==> src/rtl/i2c_flash_pkg.sv <==
// Shared constants and helpers for the I2C flash slave front end.
package i2c_flash_pkg;

    // Default 7-bit slave address the flash answers to
    localparam logic [6:0] DEVICE_ADDR_DEFAULT = 7'h18;

    // Reserved general-call address
    localparam logic [6:0] GENERAL_CALL_ADDR = 7'h00;

    // Position of the R/W bit inside the address byte
    localparam int unsigned RW_BIT = 0;

    // R/W bit encodings as seen on the bus
    typedef enum logic {
        RW_WRITE = 1'b0,
        RW_READ  = 1'b1
    } rw_dir_e;

    // True when the address byte is a general call (address 0, write direction)
    function automatic logic is_general_call(input logic [7:0] addr_byte);
        return (addr_byte[7:1] == GENERAL_CALL_ADDR) &&
               (addr_byte[RW_BIT] == RW_WRITE);
    endfunction

endpackage

==> src/rtl/device_id.sv <==
// Device-ID stage: captures the first byte after START, latches R/W and
// decodes own-address / general-call matches for the controller.
module device_id
    import i2c_flash_pkg::*;
#(
    parameter logic [6:0] DEVICE_ADDR = DEVICE_ADDR_DEFAULT,
    parameter bit         GC_ENABLE   = 1'b1
) (
    input  logic       SCL,
    input  logic       Reset,
    input  logic [7:0] ShiftRegOut,
    input  logic       LoadDeviceId,
    output logic       WR,
    output logic [6:0] AddrLatched,
    output logic       AddrMatch,
    output logic       GeneralCall,
    output logic       AddrValid
);

    logic load_prev;

    // Capture address byte and decode matches on every edge that samples a load request
    always_ff @(posedge SCL or posedge Reset) begin
        if (Reset) begin
            WR          <= 1'b0;
            AddrLatched <= '0;
            AddrMatch   <= 1'b0;
            GeneralCall <= 1'b0;
        end else if (LoadDeviceId) begin
            WR          <= ShiftRegOut[RW_BIT];
            AddrLatched <= ShiftRegOut[7:1];
            AddrMatch   <= (ShiftRegOut[7:1] == DEVICE_ADDR);
            GeneralCall <= GC_ENABLE && is_general_call(ShiftRegOut);
        end
    end

    // Load edge detector: pulse AddrValid for one cycle after a 0->1 sampled load
    always_ff @(posedge SCL or posedge Reset) begin
        if (Reset) begin
            load_prev <= 1'b0;
            AddrValid <= 1'b0;
        end else begin
            load_prev <= LoadDeviceId;
            AddrValid <= LoadDeviceId && !load_prev;
        end
    end

endmodule

==> config.mk <==
export PLATFORM = ihp-sg13g2
export DESIGN_NAME = device_id
export DESIGN_NICKNAME = d
export VERILOG_FILES = /design/src/rtl/i2c_flash_pkg.sv /design/src/rtl/device_id.sv
export SDC_FILE = /design/constraint.sdc
export NUM_CORES = 1
export LEC_CHECK = 0
export BUFFER_PORTS_ARGS = -buffer_cell sg13g2_buf_2
export CAP_MARGIN = 0
export CORE_AREA = 22 22 85 88
export CTS_BUF_LIST = sg13g2_buf_4 sg13g2_buf_8
export DETAILED_ROUTE_END_ITERATION = 16
export DIE_AREA = 0 0 107 110
export PLACE_DENSITY_LB_ADDON = 0.15
export SLEW_MARGIN = 5
export SYNTH_ARGS = -nofsm -noshare
export SYNTH_HDL_FRONTEND = slang
export SYNTH_SLANG_ARGS = --single-unit
export TNS_END_PERCENT = 100
==> constraint.sdc <==
create_clock -name SCL -period 0.9 [get_ports SCL]
set_clock_uncertainty 0.1 [all_clocks]
set_input_delay 0.045 -clock SCL [delete_from_list [all_inputs] [get_ports SCL]]
set_output_delay 0.045 -clock SCL [all_outputs]
set_load 0.005 [all_outputs]
==> ihp-sg13g2_excerpts/config.mk <==
# Excerpt of ihp-sg13g2/config.mk
# A value set with ?= is a default, which the design's own settings replace.
export DONT_USE_CELLS += \
sg13g2_lgcp_1 \
sg13g2_sighold \
sg13g2_slgcp_1 \
sg13g2_dfrbp_2
export IO_PLACER_V ?= Metal2
export IO_PLACER_H ?= Metal3
export MIN_ROUTING_LAYER    ?= Metal2
export MAX_ROUTING_LAYER    ?= Metal5
==> ihp-sg13g2_excerpts/tech.lef <==
# Excerpt of ihp-sg13g2/lef/sg13g2_tech.lef
LAYER Metal2
  TYPE ROUTING ;
  DIRECTION VERTICAL ;
  PITCH 0.48 ;
  WIDTH 0.20 ;
END Metal2
LAYER Metal3
  TYPE ROUTING ;
  DIRECTION HORIZONTAL ;
  PITCH 0.42 ;
  WIDTH 0.20 ;
END Metal3
LAYER Metal4
  TYPE ROUTING ;
  DIRECTION VERTICAL ;
  PITCH 0.48 ;
  WIDTH 0.20 ;
END Metal4
LAYER Metal5
  TYPE ROUTING ;
  DIRECTION HORIZONTAL ;
  PITCH 0.42 ;
  WIDTH 0.20 ;
END Metal5
# Excerpt of ihp-sg13g2/lef/sg13g2_stdcell.lef
SITE CoreSite
  CLASS CORE ;
  SIZE 0.48 BY 3.78 ;
END CoreSite
==> ihp-sg13g2_excerpts/setRC.tcl <==
# Excerpt of ihp-sg13g2/setRC.tcl
# kohm/um and pF/um, for estimates until the routed wires are extracted.
set_layer_rc -layer Metal2 -resistance 2.53519E-03 -capacitance 1.69121E-04
set_layer_rc -layer Metal3 -resistance 1.54329E-03 -capacitance 1.82832E-04
set_layer_rc -layer Metal4 -resistance 6.31424E-04 -capacitance 1.66454E-04
set_layer_rc -layer Metal5 -resistance 6.84051E-04 -capacitance 8.57431E-05
set_wire_rc -signal -resistance 2.07259E-03 -capacitance 1.73072E-04
set_wire_rc -clock -resistance 2.48603E-03 -capacitance 1.44812E-04
==> ihp-sg13g2_excerpts/cells.lib <==
/* Excerpt of the cell library that the flow read, with its values unchanged. It holds, for a
   selection of cell families, the type with the most instances after synthesis of run 1. It also
   covers part of the worst setup path after synthesis of run 1. Some of that path's arcs have their
   delay table, with only the index points near the path's slews and loads. Other cells, attributes
   and tables are omitted. */
/* ihp-sg13g2/lib/sg13g2_stdcell_typ_1p20V_25C.lib */
library (sg13g2_stdcell_typ_1p20V_25C) {
  delay_model : table_lookup;
  capacitive_load_unit (1,pf);
  leakage_power_unit : "1pW";
  time_unit : "1ns";
  voltage_unit : "1V";
  nom_temperature : 25;
  nom_voltage : 1.2;
  operating_conditions (sg13g2_stdcell_typ_1p20V_25C) {
    process : 1;
    temperature : 25;
    voltage : 1.2;
  }
  lu_table_template (TIMING_DELAY_7x7ds1) {
    variable_1 : input_net_transition;
    variable_2 : total_output_net_capacitance;
  }
  cell (sg13g2_dfrbpq_1) {
    area : 48.9888;
    cell_leakage_power : 510.516;
    pin (Q) {
      direction : "output";
      function : "IQ";
    }
    pin (CLK) {
      direction : "input";
      capacitance : 0.00276968;
      rise_capacitance : 0.00296935;
      fall_capacitance : 0.00253673;
    }
    pin (D) {
      direction : "input";
      capacitance : 0.00141962;
      rise_capacitance : 0.00140953;
      fall_capacitance : 0.00142972;
    }
    pin (RESET_B) {
      direction : "input";
      capacitance : 0.00508666;
      rise_capacitance : 0.00509659;
      fall_capacitance : 0.00507838;
    }
    ff (IQ,IQN) {
      clear : "RESET_B'";
      clocked_on : "CLK";
      next_state : "D";
    }
  }
  cell (sg13g2_mux2_1) {
    area : 18.144;
    cell_leakage_power : 246.339;
    pin (X) {
      direction : "output";
      function : "(!S*A0)+(S*A1)";
    }
    pin (A0) {
      direction : "input";
      capacitance : 0.00278055;
      rise_capacitance : 0.00282301;
      fall_capacitance : 0.00273808;
    }
    pin (A1) {
      direction : "input";
      capacitance : 0.00288461;
      rise_capacitance : 0.0029269;
      fall_capacitance : 0.00284232;
    }
    pin (S) {
      direction : "input";
      capacitance : 0.00505031;
      rise_capacitance : 0.00509659;
      fall_capacitance : 0.00500403;
    }
  }
  cell (sg13g2_nand2b_1) {
    area : 9.072;
    cell_leakage_power : 128.618;
    pin (Y) {
      direction : "output";
      function : "!(!A_N*B)";
    }
    pin (A_N) {
      direction : "input";
      capacitance : 0.00224218;
      rise_capacitance : 0.0022721;
      fall_capacitance : 0.00221226;
    }
    pin (B) {
      direction : "input";
      capacitance : 0.00302537;
      rise_capacitance : 0.00314371;
      fall_capacitance : 0.00290704;
    }
  }
  cell (sg13g2_nand3b_1) {
    area : 12.7008;
    pin (Y) {
      direction : "output";
      function : "!(!A_N*B*C)";
      timing () {
        related_pin : "C";
        timing_sense : negative_unate;
        timing_type : combinational;
        cell_fall (TIMING_DELAY_7x7ds1) {
          index_1 ("0.0186, 0.0966, 0.174");
          index_2 ("0.001, 0.0234");
          values ( \
            "0.0602347, 0.196311", \
            "0.0852217, 0.226951", \
            "0.10193, 0.253028" \
          );
        }
      }
    }
    pin (A_N) {
      direction : "input";
      capacitance : 0.00222256;
      rise_capacitance : 0.00225252;
      fall_capacitance : 0.00219259;
    }
    pin (B) {
      direction : "input";
      capacitance : 0.00297309;
      rise_capacitance : 0.00307879;
      fall_capacitance : 0.00286738;
    }
    pin (C) {
      direction : "input";
      capacitance : 0.00298984;
      rise_capacitance : 0.00311115;
      fall_capacitance : 0.00286853;
    }
  }
  cell (sg13g2_nor4_2) {
    area : 21.7728;
    pin (Y) {
      direction : "output";
      function : "!(A+B+C+D)";
      timing () {
        related_pin : "A";
        timing_sense : negative_unate;
        timing_type : combinational;
        cell_rise (TIMING_DELAY_7x7ds1) {
          index_1 ("0.0186, 0.0966");
          index_2 ("0.001, 0.0468");
          values ( \
            "0.111204, 0.386114", \
            "0.13666, 0.41212" \
          );
        }
      }
    }
    pin (A) {
      direction : "input";
      capacitance : 0.00575888;
      rise_capacitance : 0.00569235;
      fall_capacitance : 0.0058254;
    }
    pin (B) {
      direction : "input";
      capacitance : 0.00571716;
      rise_capacitance : 0.00569981;
      fall_capacitance : 0.0057345;
    }
    pin (C) {
      direction : "input";
      capacitance : 0.00567206;
      rise_capacitance : 0.00570015;
      fall_capacitance : 0.00564397;
    }
    pin (D) {
      direction : "input";
      capacitance : 0.00553397;
      rise_capacitance : 0.00571868;
      fall_capacitance : 0.00534926;
    }
  }
  cell (sg13g2_o21ai_1) {
    area : 9.072;
    pin (Y) {
      direction : "output";
      function : "!((A1+A2)*B1)";
      timing () {
        related_pin : "A1";
        timing_sense : negative_unate;
        timing_type : combinational;
        cell_rise (TIMING_DELAY_7x7ds1) {
          index_1 ("0.0186, 0.0966, 0.174");
          index_2 ("0.001, 0.0234, 0.039");
          values ( \
            "0.0668415, 0.223627, 0.330984", \
            "0.0953483, 0.256032, 0.363672", \
            "0.113884, 0.283765, 0.391799" \
          );
        }
      }
    }
    pin (A1) {
      direction : "input";
      capacitance : 0.00337155;
      rise_capacitance : 0.00346418;
      fall_capacitance : 0.00327892;
    }
    pin (A2) {
      direction : "input";
      capacitance : 0.0033406;
      rise_capacitance : 0.00352754;
      fall_capacitance : 0.00315366;
    }
    pin (B1) {
      direction : "input";
      capacitance : 0.00320963;
      rise_capacitance : 0.00329962;
      fall_capacitance : 0.00311964;
    }
  }
}
# Word-level counts from Yosys, hierarchy flattened

Index checks and enable logic that the tools add are counted.

Bits in registers: 12
Bits of input ports: 11
Output and inout bits: 11
Word-level logic and storage cells: 12

Eq/ne operators: 1
Bitwise logic cells: 1
Reduce and logical (&&, ||, !) cells: 4

Operator list:

| cell                                                             | count |
|---|---|
| 7-bit by 5-bit == test with 1-bit output (second input constant) | 1 |
| 7-bit zero test                                                  | 1 |
| 1-bit logical AND                                                | 2 |
| 1-bit zero test                                                  | 1 |
| 1-bit NOT                                                        | 1 |

# Depth between registers and ports, before layout

Gate-level depths: netlist of run 1.

Word-level depth: 2
Depth in mapped cells: 3
Gate-level depth less buffers: 3

# Worst setup path before layout of run 1

No wires, ideal clock.

Path kind: input to register
Start: input port ShiftRegOut[2]
End: register AddrMatch
Setup time: 0.128 ns
Data arrival time: 0.374 ns
Required time: 0.672 ns
Setup slack: 0.298 ns
Stages on the path: 3
Path buffers: 0
Cell sequence: nor4_2 nand3b_1 o21ai_1

Cells in the longest elaborated chain, start to end: 1

Ends and longest elaborated chain:

| item                                     | RTL line        | source |
|---|---|---|
| start, declared                          | device_id.sv:11 | `input logic [7:0] ShiftRegOut,` |
| 7-bit by 5-bit == test with 1-bit output | device_id.sv:32 | `AddrMatch <= (ShiftRegOut[7:1] == DEVICE_ADDR);` |
| end signal, assigned                     | device_id.sv:32 |  |
| end, declared                            | device_id.sv:15 | `output logic AddrMatch,` |

No other way between the ends.
A chain may end at the register's enable or synchronous reset.

# Final worst setup path of run 1

Start: input port ShiftRegOut[4]
End: register GeneralCall

Cells in the longest elaborated chain, start to end: 2

Ends and longest elaborated chain:

| item                 | RTL line            | source |
|---|---|---|
| 7-bit zero test      | i2c_flash_pkg.sv:21 | `return (addr_byte[7:1] == GENERAL_CALL_ADDR) &&` |
| 1-bit logical AND    | i2c_flash_pkg.sv:21 |  |
| end signal, assigned | device_id.sv:33     | `GeneralCall <= GC_ENABLE && is_general_call(ShiftRegOut);` |
| end, declared        | device_id.sv:16     | `output logic GeneralCall,` |

No other way between the ends.

# Cells and area after synthesis of run 1, for the excerpt's cell types

Instances and area:

| cell type                    | count | area of all instances (sq um) |
|---|---|---|
| dfrbpq_1                     | 12    | 587.9 |
| mux2_1                       | 7     | 127.0 |
| nand2b_1                     | 2     | 18.1 |
| o21ai_1                      | 2     | 18.1 |
| nor4_2                       | 1     | 21.8 |
| nand3b_1                     | 1     | 12.7 |
| types not in the excerpt (6) | 6     | 68.9 |
| all cells                    | 31    | 854.6 |

# Worst setup path after synthesis of run 1, arc by arc

No wires, ideal clock.

Path kind: input to register
Input arrival: 0.0450 ns

Arc by arc:

| cell type | pins    | transitions  | input slew (ns) | fanout | load capacitance (pF) | cell delay (ns) | arrival at the output (ns) |
|---|---|---|---|---|---|---|---|
| nor4_2    | A to Y  | fall to rise | 0.0000          | 1      | 0.0031                | 0.1178          | 0.1628 |
| nand3b_1  | C to Y  | rise to fall | 0.0886          | 2      | 0.0066                | 0.1177          | 0.2805 |
| o21ai_1   | A1 to Y | fall to rise | 0.0845          | 1      | 0.0014                | 0.0938          | 0.3743 |

Data arrival time: 0.3743 ns
Required time: 0.6724 ns
Setup slack: 0.2981 ns

==> summary.txt, run 1 <==
Status
  • Run status: completed

Floorplanning
  • Die Ht: 110 um
  • Io pins: 22
  • Die Width: 107 um
  • Die ar.: 11800 um^2
  • Cell Rows: 17
  • Initial core utilization: 21.1%
  • N_taps: 0
  • Core ar.: 4040 um^2

Cells and area
  • Nets@finish: 76
  • Fin util: 30.4%
  • Antenna cells: 0
  • Fraction of layout cells with a size suffix above 1: 42.9%
  • Fin area: 1230 um^2
  • Area growth syn-to-layout: 43.5%

Timing
  • Final setup vio count: 0
  • Fmax: 1280 MHz
  • Fin Setup TNS: 0 ps
  • Hold Fails Final Rpt: 0
  • Unrepaired setup endpoints after global routing: no
  • Period minus WS final: about 780 ps
  • Rel. slew slack: a little over nine tenths
  • Max-fanout violation count: 0
  • Tightest Pin Transition: 158 ps
  • Final WS setup: 116 ps
  • Slew Viols, Final: 0
  • Final worst-path cycle share: slightly below 90%

CTS
  • Clock slew at reported path FFs: 40 ps
  • CTS buffer count: 3
  • Number of setup buffers added after CTS: 0
  • H-tree Lvls: 1
  • CTS root buf: buf_4
  • CTS Sinks: 12
  • Worst skew pair latency: approximately 170 ps
  • Clk buf depth: 2
  • CTS tree: done

Hold path
  • WHS Path Cells: 4
  • Hold path start: ShiftRegOut[2]
  • HP Class: in2reg
  • WHS Endpoint: GeneralCall

Critical path
  • CP Capture Type: register
  • Register-to-Register Path Depth: 1
  • Setup Crit Path Kind: in2reg
  • Crit path max fanout: 3
  • R2r endpoint: AddrLatched[1]
  • CP startpoint kind: input pin
  • Reg-to-reg startpoint: AddrLatched[1]
  • WP data arrival: 730 ps
  • Required time of the critical path: 840 ps
  • Worst reg2reg setup slack: 380 ps

Detailed routing
  • Final WL: 1750 um
  • DRT iter0 DRCs: 20
  • Via count: 322
  • Post-route antenna net violation count: 0
  • Via density: 5.11
  • # DRC: 0
  • Avg WL per Cell: 27.8 um
  • TritonRoute pass-1 iters: 3

Logic synthesis
  • Mapped Cells: 31
  • Dominant cell type by area after synthesis: dfrbpq_1
  • Mapped cell area: 855 um^2
  • Average size of a mapped cell: 27.6 um^2
  • Post-synth net total: 42
  • Top cell type's share of synthesized area: 68.8%
  • Distinct cells, synth: 12
  • Area contributors post-synth: dfrbpq_1 69%, mux2_1 15%, nor4_2 2.5%, mux2_2 2.3%, nand2b_1 2.1%
  • #FFs+latches synth: 12
  • Register area share after synthesis: 68.8%
  • YS warnings: 1

GRT
  • Largest net degree at the start of global routing: 8
  • Vias in the first global route: 383
  • Metal3 Resource Use GR: 3.06%
  • Global-route wire length before repair: 2660 um
  • Gr ovfl total: 0
  • Initial antenna violation count: 0
  • Metal4 GRT Util: 0%
  • GRT Util Overall: 2.21%
  • Global routing Metal2 resource utilization: under 10%
  • GRT busiest layer: Metal2

Power and ir drop
  • P_int: 0.954 mW
  • Leak: roughly 180 nW
  • Sequential power share: a little under 70%
  • VDD IR-drop max: 0.943 mV
  • Comb pwr share: 10.4%
  • Clk pwr share: 20.7%
  • Switching Share: 14.1%
  • Cell Pwr Density: ~900 nW/um^2
  • Total net switching power: 0.156 mW

Place
  • Pre-CTS WS: between 150 and 200 ps
  • Placed Area: around 1100 um^2
  • Placed wire-length estimate: 1400 um
  • # port buffers: 21
  • Gpl congestion: around 0.46

Flow run
  • Max-cap violation count: 0
==> cell usage in the layout (no fill, tap or decap), drive strengths merged <==
| master | n |
|---|---|
| dlygate4sd2 | 1 |
| dlygate4sd3 | 7 |
| dfrbpq | 12 |
| nand2b | 2 |
| nor4 | 1 |
| nor2b | 1 |
| mux2 | 8 |
| or3 | 1 |
| o21ai | 2 |
| inv | 1 |
| buf | 25 |
| nand2 | 1 |
| nand3b | 1 |
==> synth_stat cells, drive strengths merged <==
cell type,count
buf,1
inv,1
nor2b,1
nand2b,2
nand2,1
or3,1
nor4,1
dfrbpq,12
o21ai,2
nand3b,1
mux2,8
==> worst max-delay path by stage <==
stage                              start     endpoint  slack, ps  cells after the start
final                     ShiftRegOut[4]  GeneralCall        120                      4
after global routing      ShiftRegOut[4]  GeneralCall        100                      4
after CTS                 ShiftRegOut[7]    AddrMatch         20                      5
after floorplan           ShiftRegOut[2]    AddrMatch        300                      3
after detailed placement  ShiftRegOut[2]    AddrMatch        170                      4
after global placement    ShiftRegOut[2]  GeneralCall        190                      4
==> through the flow <==
| step | instances | power (mW) | hold WS (ps) |
|---|---|---|---|
| 6_report | 63 | 1.11 | 7.47 |
| 2_1_floorplan | 31 | 0.812 | -22.8 |
| 5_1_grt | 63 | 1.15 | 25.1 |
| 4_1_cts | 64 | 1.12 | 19.4 |
| 3_3_place_gp | 53 | 0.875 | 119 |
| 3_5_place_dp | 53 | 0.874 | 117 |
==> sequential cells by signal, summed over array words and instances (netlist names) <==
register / flops
AddrLatched: 7
AddrMatch: 1
AddrValid: 1
GeneralCall: 1
WR: 1
load_prev: 1
==> logic make-up (layout without fill, tap and decap cells) <==
kind of cell,count (synthesis),in the layout,synth area share [%]
multiplexers,8,8,17.2
flip-flops,12,12,68.8
buffers and inverters,2,34,2.34
AND/OR/NAND/NOR,7,7,9.55
AO/OA/AOI/OAI,2,2,2.12
==> layer usage <==
metal | vias up | wire [um]
Metal5 | - | 0
Metal1 | 182 | -
Metal4 | 0 | 0
Metal2 | 140 | 1060
Metal3 | 0 | 693
==> cell type report <==
cell class,instances,area [um^2]
clock buffers,3,43.5
fillers,266,2810
inverters,1,5.44
multi-input cells,17,247
flip-flops and latches,12,588
repair buffers,30,343
==> power groups by stage <==
stage / clock network, mW / registers (mW) / logic, mW
floorplan: 0 / 0.772 / 0.0400
global placement: 0 / 0.772 / 0.102
detailed placement: 0 / 0.772 / 0.101
CTS: 0.236 / 0.766 / 0.120
global route: 0.253 / 0.768 / 0.126
finish: 0.229 / 0.765 / 0.116
==> critical path, cell delays in order <==
cell and delay (ps):
dlygate4sd3_1 360, buf_2 90, or3_1 160, o21ai_1 80
==> what timing repair did <==
item                       CTS  global route
hold endpoints to repair    10             0
setup endpoints to repair    0             2
gates resized for setup      0             1
hold buffers                 8             0
Note: power is estimated with default switching activity, not from simulation.
==> run 2: changes to the inputs <==
Clock period 0.9 ns to 0.8 ns, I/O delays scaled along.
==> run 2 against run 1 <==
  * Die area is the same
  * Combinational power grew 13%
  * Flip-flop and latch count is the same
  * Highest routed layer unchanged
  * Largest cell class unchanged
  * Clock-buffer cell count is the same
  * Design area grew 0.59%
  * Routed wire length shrank 1.4%
  * Sequential power grew 12%
==> summary.txt, run 2 (same netlist as run 1, synthesis figures left out) <==
Status
  • Run status: completed

GRT
  • Global-route wire length before repair: 2690 um (+1.4%)
  • Largest net degree at the start of global routing: 8 (unchanged)
  • GRT Util Overall: 2.26% (+0.045 points)
  • Initial antenna violation count: 0 (unchanged)
  • Gr ovfl total: 0 (unchanged)
  • Vias in the first global route: 393 (+2.6%)

Cells and area
  • Leading cell type in the layout, fill and taps excluded: buf_2
  • Max reg flops: 7 (unchanged)
  • Nets@finish: 77 (+1.3%)
  • Non-Filler Instances: 64 (+1.6%)
  • Antenna cells: 0 (unchanged)
  • Most flop-heavy register: AddrLatched
  • Area growth syn-to-layout: 44.4%
  • Most frequent cells in the layout: 20 x buf_2, 12 x dfrbpq_1, 8 x dlygate4sd3_1
  • Fraction of layout cells with a size suffix above 1: 40.6% (-2.2 points)

Detailed routing
  • DRT iter0 DRCs: 15 (-25%)
  • Via density: 4.70 (-8.0%)
  • # DRC: 0 (unchanged)
  • Avg WL per Cell: 27.0 um (-3.0%)
  • TritonRoute pass-1 iters: 2 (-1)
  • Top sig layer: Metal3
  • Final WL: 1730 um (-1.4%)
  • Via count: 301 (-6.5%)
  • Metal4 wire length: 0 um (unchanged)
  • Wl on Metal2: 1030 um (-2.6%)
  • DR WL Metal3: 694 um (+0.14%)
  • Post-route antenna net violation count: 0 (unchanged)

Critical path
  • Required time of the critical path: 740 ps (-100 ps)
  • Worst reg2reg setup slack: 270 ps (-110 ps)
  • Reg-to-reg startpoint: AddrLatched[1]
  • WP data arrival: 710 ps (-20 ps)
  • Buf+Inv Stages, Crit Path: 2 (unchanged)
  • CP Capture Type: register
  • Cell chain of the critical path: dlygate4sd3_1 > buf_2 > or3_1 > o21ai_1
  • WP depth: 4 (unchanged)
  • R2r endpoint: AddrLatched[1]
  • Top delay family on crit path: buffers and inverters
  • CP startpoint: ShiftRegOut[4]
  • CP startpoint kind: input pin
  • Register-to-Register Path Depth: 1 (unchanged)
  • Slowest CP cell: dlygate4sd3_1
  • Setup Crit Path Kind: in2reg
  • Critical Path End: GeneralCall
  • Crit-path max cell delay: 360 ps (about the same)
  • Crit path max fanout: 3 (unchanged)

Floorplanning
  • N_taps: 0 (unchanged)
  • Io pins: 22 (unchanged)
  • Core ar.: 4040 um^2 (unchanged)
  • Initial core utilization: 21.1% (unchanged)
  • Cell Rows: 17 (unchanged)
  • Die Ht: 110 um (unchanged)
  • Die Width: 107 um (unchanged)
  • Die ar.: 11800 um^2 (unchanged)

Place
  • Placed wire-length estimate: 1420 um (+1.6%)
  • Pre-CTS WS: 79.8 ps (-87.8 ps)
  • # port buffers: 21 (unchanged)
  • Placed Cells: 54 (+1.9%)
  • Gpl congestion: 0.464 (about the same)

CTS
  • Clk buf depth: 2 (unchanged)
  • Number of setup buffers added after CTS: 0 (unchanged)
  • CTS Sinks: 12 (unchanged)
  • Clock slew at reported path FFs: 40 ps (about the same)
  • CTS root buf: buf_4
  • CTS tree: done
  • CTS buffer count: 3 (unchanged)
  • Worst skew pair latency: 170 ps (about the same)
  • Post-CTS Resized: 0 (unchanged)
  • H-tree Lvls: 1 (unchanged)

Timing
  • Tightest Pin Transition: 201 ps (+42.8 ps)
  • Period minus WS final: between 700 and 800 ps
  • Final setup vio count: 0 (unchanged)
  • Rel. slew slack: 92.0% (-1.7 points)
  • Unrepaired setup endpoints after global routing: no
  • Hold Fails Final Rpt: 0 (unchanged)
  • Slew Viols, Final: 0 (unchanged)
  • Max-fanout violation count: 0 (unchanged)
  • Fmax: 1300 MHz
  • Final WS setup: 29.7 ps (-86.1 ps)
  • Final worst-path cycle share: 96.3%
  • Fin Setup TNS: 0 ps (unchanged)

Power and ir drop
  • Leak: 183 nW (-0.72%)
  • VDD IR-drop max: 3.63 mV (+280%)
  • Cell Pwr Density: 1010 nW/um^2 (+12%)
  • Pwr Total: 1.25 mW (+13%)

Hold path
  • HP Class: in2reg

Flow run
  • Max-cap violation count: 0 (unchanged)
## run 2: cell count changes in the layout (fill, tap and decap cells not counted)
| cell | change |
|---|---|
| dlygate4sd3_1 | +1 |
| dlygate4sd2_1 | -1 |
| buf_2 | -1 |
| buf_1 | +2 |
## run 2: per-layer routing
layer,vias to the layer above,GRT usage (%)
Metal1,187,-
Metal2,114,6.00
Metal3,0,3.31
Metal4,0,0
Metal5,-,0
## run 2: through the flow
stage / area [um^2] / utilization [%] / hold slack [ps]
floorplan: 855 / - / -27.8
global placement: 1070 / 26.4 / 118
detailed placement: 1070 / 26.4 / 118
CTS: 1240 / 30.8 / 8.64
global route: 1230 / 30.5 / 21.9
finish: 1230 / 30.5 / 7.66
## run 2: power breakdown
group | switching (mW) | internal, mW | total [mW]
logic | 0.0429 | 0.0884 | 0.131
registers | 0.0121 | 0.848 | 0.860
clock network | 0.122 | 0.138 | 0.260
total | 0.177 | 1.07 | 1.25
## run 2: layout make-up
type                            count  area, um^2
Timing Repair Buffer               31         350
Fill cell                         274        2810
Sequential cell                    12         588
Clock buffer                        3        43.5
Multi-Input combinational cell     17         247
Inverter                            1        5.44
## run 2: worst min-delay path: cells and delay by family
family	cells	cell delay, ps
AND/OR/NAND/NOR	2	90
buffers and inverters	1	60
AO/OA/AOI/OAI	1	50
## run 2: how the worst min path moves through the flow
stage / slack, ps / depth (start not counted) / to / from
global route: 20 / 2 / load_prev / LoadDeviceId
global placement: 120 / 1 / AddrValid / load_prev
floorplan: -30 / 0 / load_prev / LoadDeviceId
CTS: 9 / 4 / AddrMatch / ShiftRegOut[7]
finish: 8 / 4 / AddrMatch / ShiftRegOut[7]
detailed placement: 120 / 1 / AddrValid / load_prev
## run 2: what timing repair did
action / in CTS / in global routing
endpoints found under the hold margin: 10 / 0
hold buffers: 8 / 0
setup endpoints to repair: 0 / 2
==> run 3: changes to the inputs <==
Settings changed: ABC_AREA set to 1, SLEW_MARGIN 5 to 20.
==> run 3 against run 2 <==
  * Register-to-register slack barely moved
  * Setup slack improved by 14 ps
  * Die area did not move
  * Critical endpoint unchanged
  * Largest cell class unchanged
  * Highest routed layer unchanged
==> summary.txt, run 3 <==
Logic synthesis
  • Top cell type's share of synthesized area: 64.8% (-4.0 points)
  • Register area share after synthesis: 64.8% (-4.0 points)
  • Post-synth net total: 56 (+33%)
  • YS warnings: 1 (unchanged)
  • Average size of a mapped cell: 20.2 um^2 (-27%)
  • Area contributors post-synth: dfrbpq_1 65%, mux2_1 8.0%, nand2_1 5.6%, nor2_1 4.8%, buf_8 2.6%
  • #FFs+latches synth: 12 (unchanged)
  • Most used flip-flop cell after synthesis: dfrbpq_1
  • Dominant cell type by area after synthesis: dfrbpq_1
  • Mapped Cells: 45 (+45%)
  • Synth cell count leaders: 12 x dfrbpq_1, 7 x nand2_1, 6 x nor2_1
  • Distinct cells, synth: 14 (+2)
  • Mapped cell area: 907 um^2 (+6.2%)
  • Top-count cell post-synth: dfrbpq_1

Timing
  • Max-fanout violation count: 0 (unchanged)
  • Fmax: 1320 MHz (+1.8%)
  • Hold Fails Final Rpt: 0 (unchanged)
  • Fin Setup TNS: 0 ps (unchanged)
  • Tightest Pin Transition: 164 ps (-37.0 ps)
  • Unrepaired setup endpoints after global routing: no
  • Rel. slew slack: 93.5% (+1.5 points)
  • Slew Viols, Final: 0 (unchanged)
  • Period minus WS final: 757 ps (-13.7 ps)
  • Final setup vio count: 0 (unchanged)
  • Final worst-path cycle share: 94.6% (-1.7 points)

Detailed routing
  • Via count: 364 (+21%)
  • Post-route antenna net violation count: 0 (unchanged)
  • TritonRoute pass-1 iters: 2 (unchanged)
  • Final WL: 1820 um (+5.6%)
  • Avg WL per Cell: 24.6 um (-8.7%)
  • Via density: 4.92 (+4.6%)
  • DRT iter0 DRCs: 21 (+6)
  • # DRC: 0 (unchanged)

Floorplanning
  • Core ar.: 4040 um^2 (unchanged)
  • Cell Rows: 17 (unchanged)
  • Die Ht: 110 um (unchanged)
  • Initial core utilization: 22.5% (+1.3 points)
  • Die Width: 107 um (unchanged)
  • N_taps: 0 (unchanged)
  • Io pins: 22 (unchanged)
  • Die ar.: 11800 um^2 (unchanged)

Critical path
  • WP data arrival: 710 ps (about the same)
  • Crit-path max cell delay: 360 ps (about the same)
  • Top delay family on crit path: buffers and inverters
  • Buf+Inv Stages, Crit Path: 3 (+1)
  • Slowest CP cell: dlygate4sd3_1
  • Crit path max fanout: 3 (unchanged)
  • Setup Crit Path Kind: in2reg
  • CP startpoint kind: input pin
  • CP Capture Type: register
  • Cell chain of the critical path: dlygate4sd3_1 > buf_2 > inv_2 > nand2b_1 > nor2_2 > nand2_2 > nand2_1
  • Required time of the critical path: 760 ps (+20 ps)

Power and ir drop
  • Leak: 179 nW (-2.6%)
  • VDD IR-drop max: 6.32 mV (+74%)
  • Cell Pwr Density: 978 nW/um^2 (-3.6%)

CTS
  • CTS tree: done
  • Worst skew pair latency: 170 ps (about the same)
  • CTS Sinks: 12 (unchanged)
  • CTS root buf: buf_4
  • Clk buf depth: 2 (unchanged)
  • CTS buffer count: 3 (unchanged)
  • Number of setup buffers added after CTS: 0 (unchanged)
  • Clock slew at reported path FFs: 40 ps (about the same)
  • H-tree Lvls: 1 (unchanged)

Cells and area
  • Leading cell type in the layout, fill and taps excluded: buf_2
  • Multi-input gate area: 278 um^2 (+13%)
  • Area growth syn-to-layout: 39.8%
  • Antenna cells: 0 (unchanged)
  • Fillers: 284 (+3.6%)
  • Most flop-heavy register: AddrLatched
  • Fraction of layout cells with a size suffix above 1: 41.9% (+1.3 points)
  • Nets@finish: 87 (+13%)
  • Non-Filler Instances: 74 (+16%)
  • Seq. cell area: 588 um^2 (unchanged)
  • Fin util: 31.4% (+0.85 points)
  • Fin area: 1270 um^2 (+2.8%)
  • Most frequent cells in the layout: 17 x buf_2, 12 x dfrbpq_1, 6 x dlygate4sd3_1
  • Max reg flops: 7 (unchanged)

Place
  • Placed wire-length estimate: 1460 um (+2.6%)
  • # port buffers: 21 (unchanged)
  • Placed Cells: 67 (+24%)
  • Gpl congestion: 0.467 (+0.65%)
  • Placed Area: 1120 um^2 (+4.9%)

GRT
  • GRT Util Overall: 2.35% (+0.090 points)
  • Global-route wire length before repair: 2740 um (+1.6%)
  • Largest net degree at the start of global routing: 9 (+1)
  • Vias in the first global route: 410 (+4.3%)
  • Gr ovfl total: 0 (unchanged)
  • Initial antenna violation count: 0 (unchanged)

Hold path
  • HP Class: in2reg

Flow run
  • Max-cap violation count: 0 (unchanged)

Status
  • Run status: completed
==> run 3: changes by cell type after synthesis, sizes merged <==
cell	change
or3	-1
mux2	-4
nor2	+8
o21ai	-1
nand2	+7
a21oi	+2
nor2b	+1
nor4	-1
nand3b	-1
inv	+4
==> run 3: worst paths after layout <==
check	cells after the start	start	endpoint	slack [ps]
max	7	ShiftRegOut[5]	GeneralCall	40
min	2	LoadDeviceId	AddrLatched[3]	3
max reg2reg	2	AddrLatched[3]	AddrLatched[3]	260
min reg2reg	1	load_prev	AddrValid	140
max in group asynchronous	3	Reset	AddrMatch	380
min in group asynchronous	2	Reset	AddrLatched[1]	100
==> run 3: cell type report <==
cell class	instances	share of cell area, %
Multi-Input combinational cell	27	21.9
Inverter	5	2.43
Timing Repair Buffer	27	25.9
Sequential cell	12	46.4
Clock buffer	3	3.43
==> run 3: cell families (layout without fill, tap and decap cells) <==
| group | after synthesis | count (layout) | share of synthesized area (%) |
|---|---|---|---|
| flip-flops | 12 | 12 | 64.8 |
| multiplexers | 4 | 4 | 8.00 |
| AO/OA/AOI/OAI | 3 | 3 | 3.00 |
| buffers and inverters | 6 | 35 | 5.80 |
| AND/OR/NAND/NOR | 20 | 20 | 18.4 |
==> run 3: layer usage <==
metal,up-vias,wire length [um],track usage (%)
Metal1,207,-,-
Metal2,157,989,6.05
Metal3,0,831,3.60
Metal4,0,0,0
Metal5,-,0,0
==> run 3: through the flow <==
step | setup WS (ps) | total power [mW] | hold slack, ps
finish | 43.4 | 1.24 | 2.85
global route | 4.46 | 1.29 | 1.38
CTS | 9.33 | 1.26 | 0.607
detailed placement | 164 | 0.979 | 127
global placement | 181 | 0.979 | 134
floorplan | 287 | 0.910 | -27.8
==> run 3: where the power goes <==
part	internal, mW	switching, mW
registers	0.843	0.0113
clock network	0.138	0.118
logic	0.0794	0.0497
total	1.06	0.179
==> run 3: timing repair <==
item	4_1_cts	5_1_grt
hold buffers	8	0
hold endpoints to repair	7	0
gates resized for setup	0	6
endpoints found under the setup margin	0	2
==> run 3: worst register-to-register path, stage delays in order, from the launching register on <==
cell      delay (ps)
dfrbpq_1         190
inv_1             30
o21ai_1           90
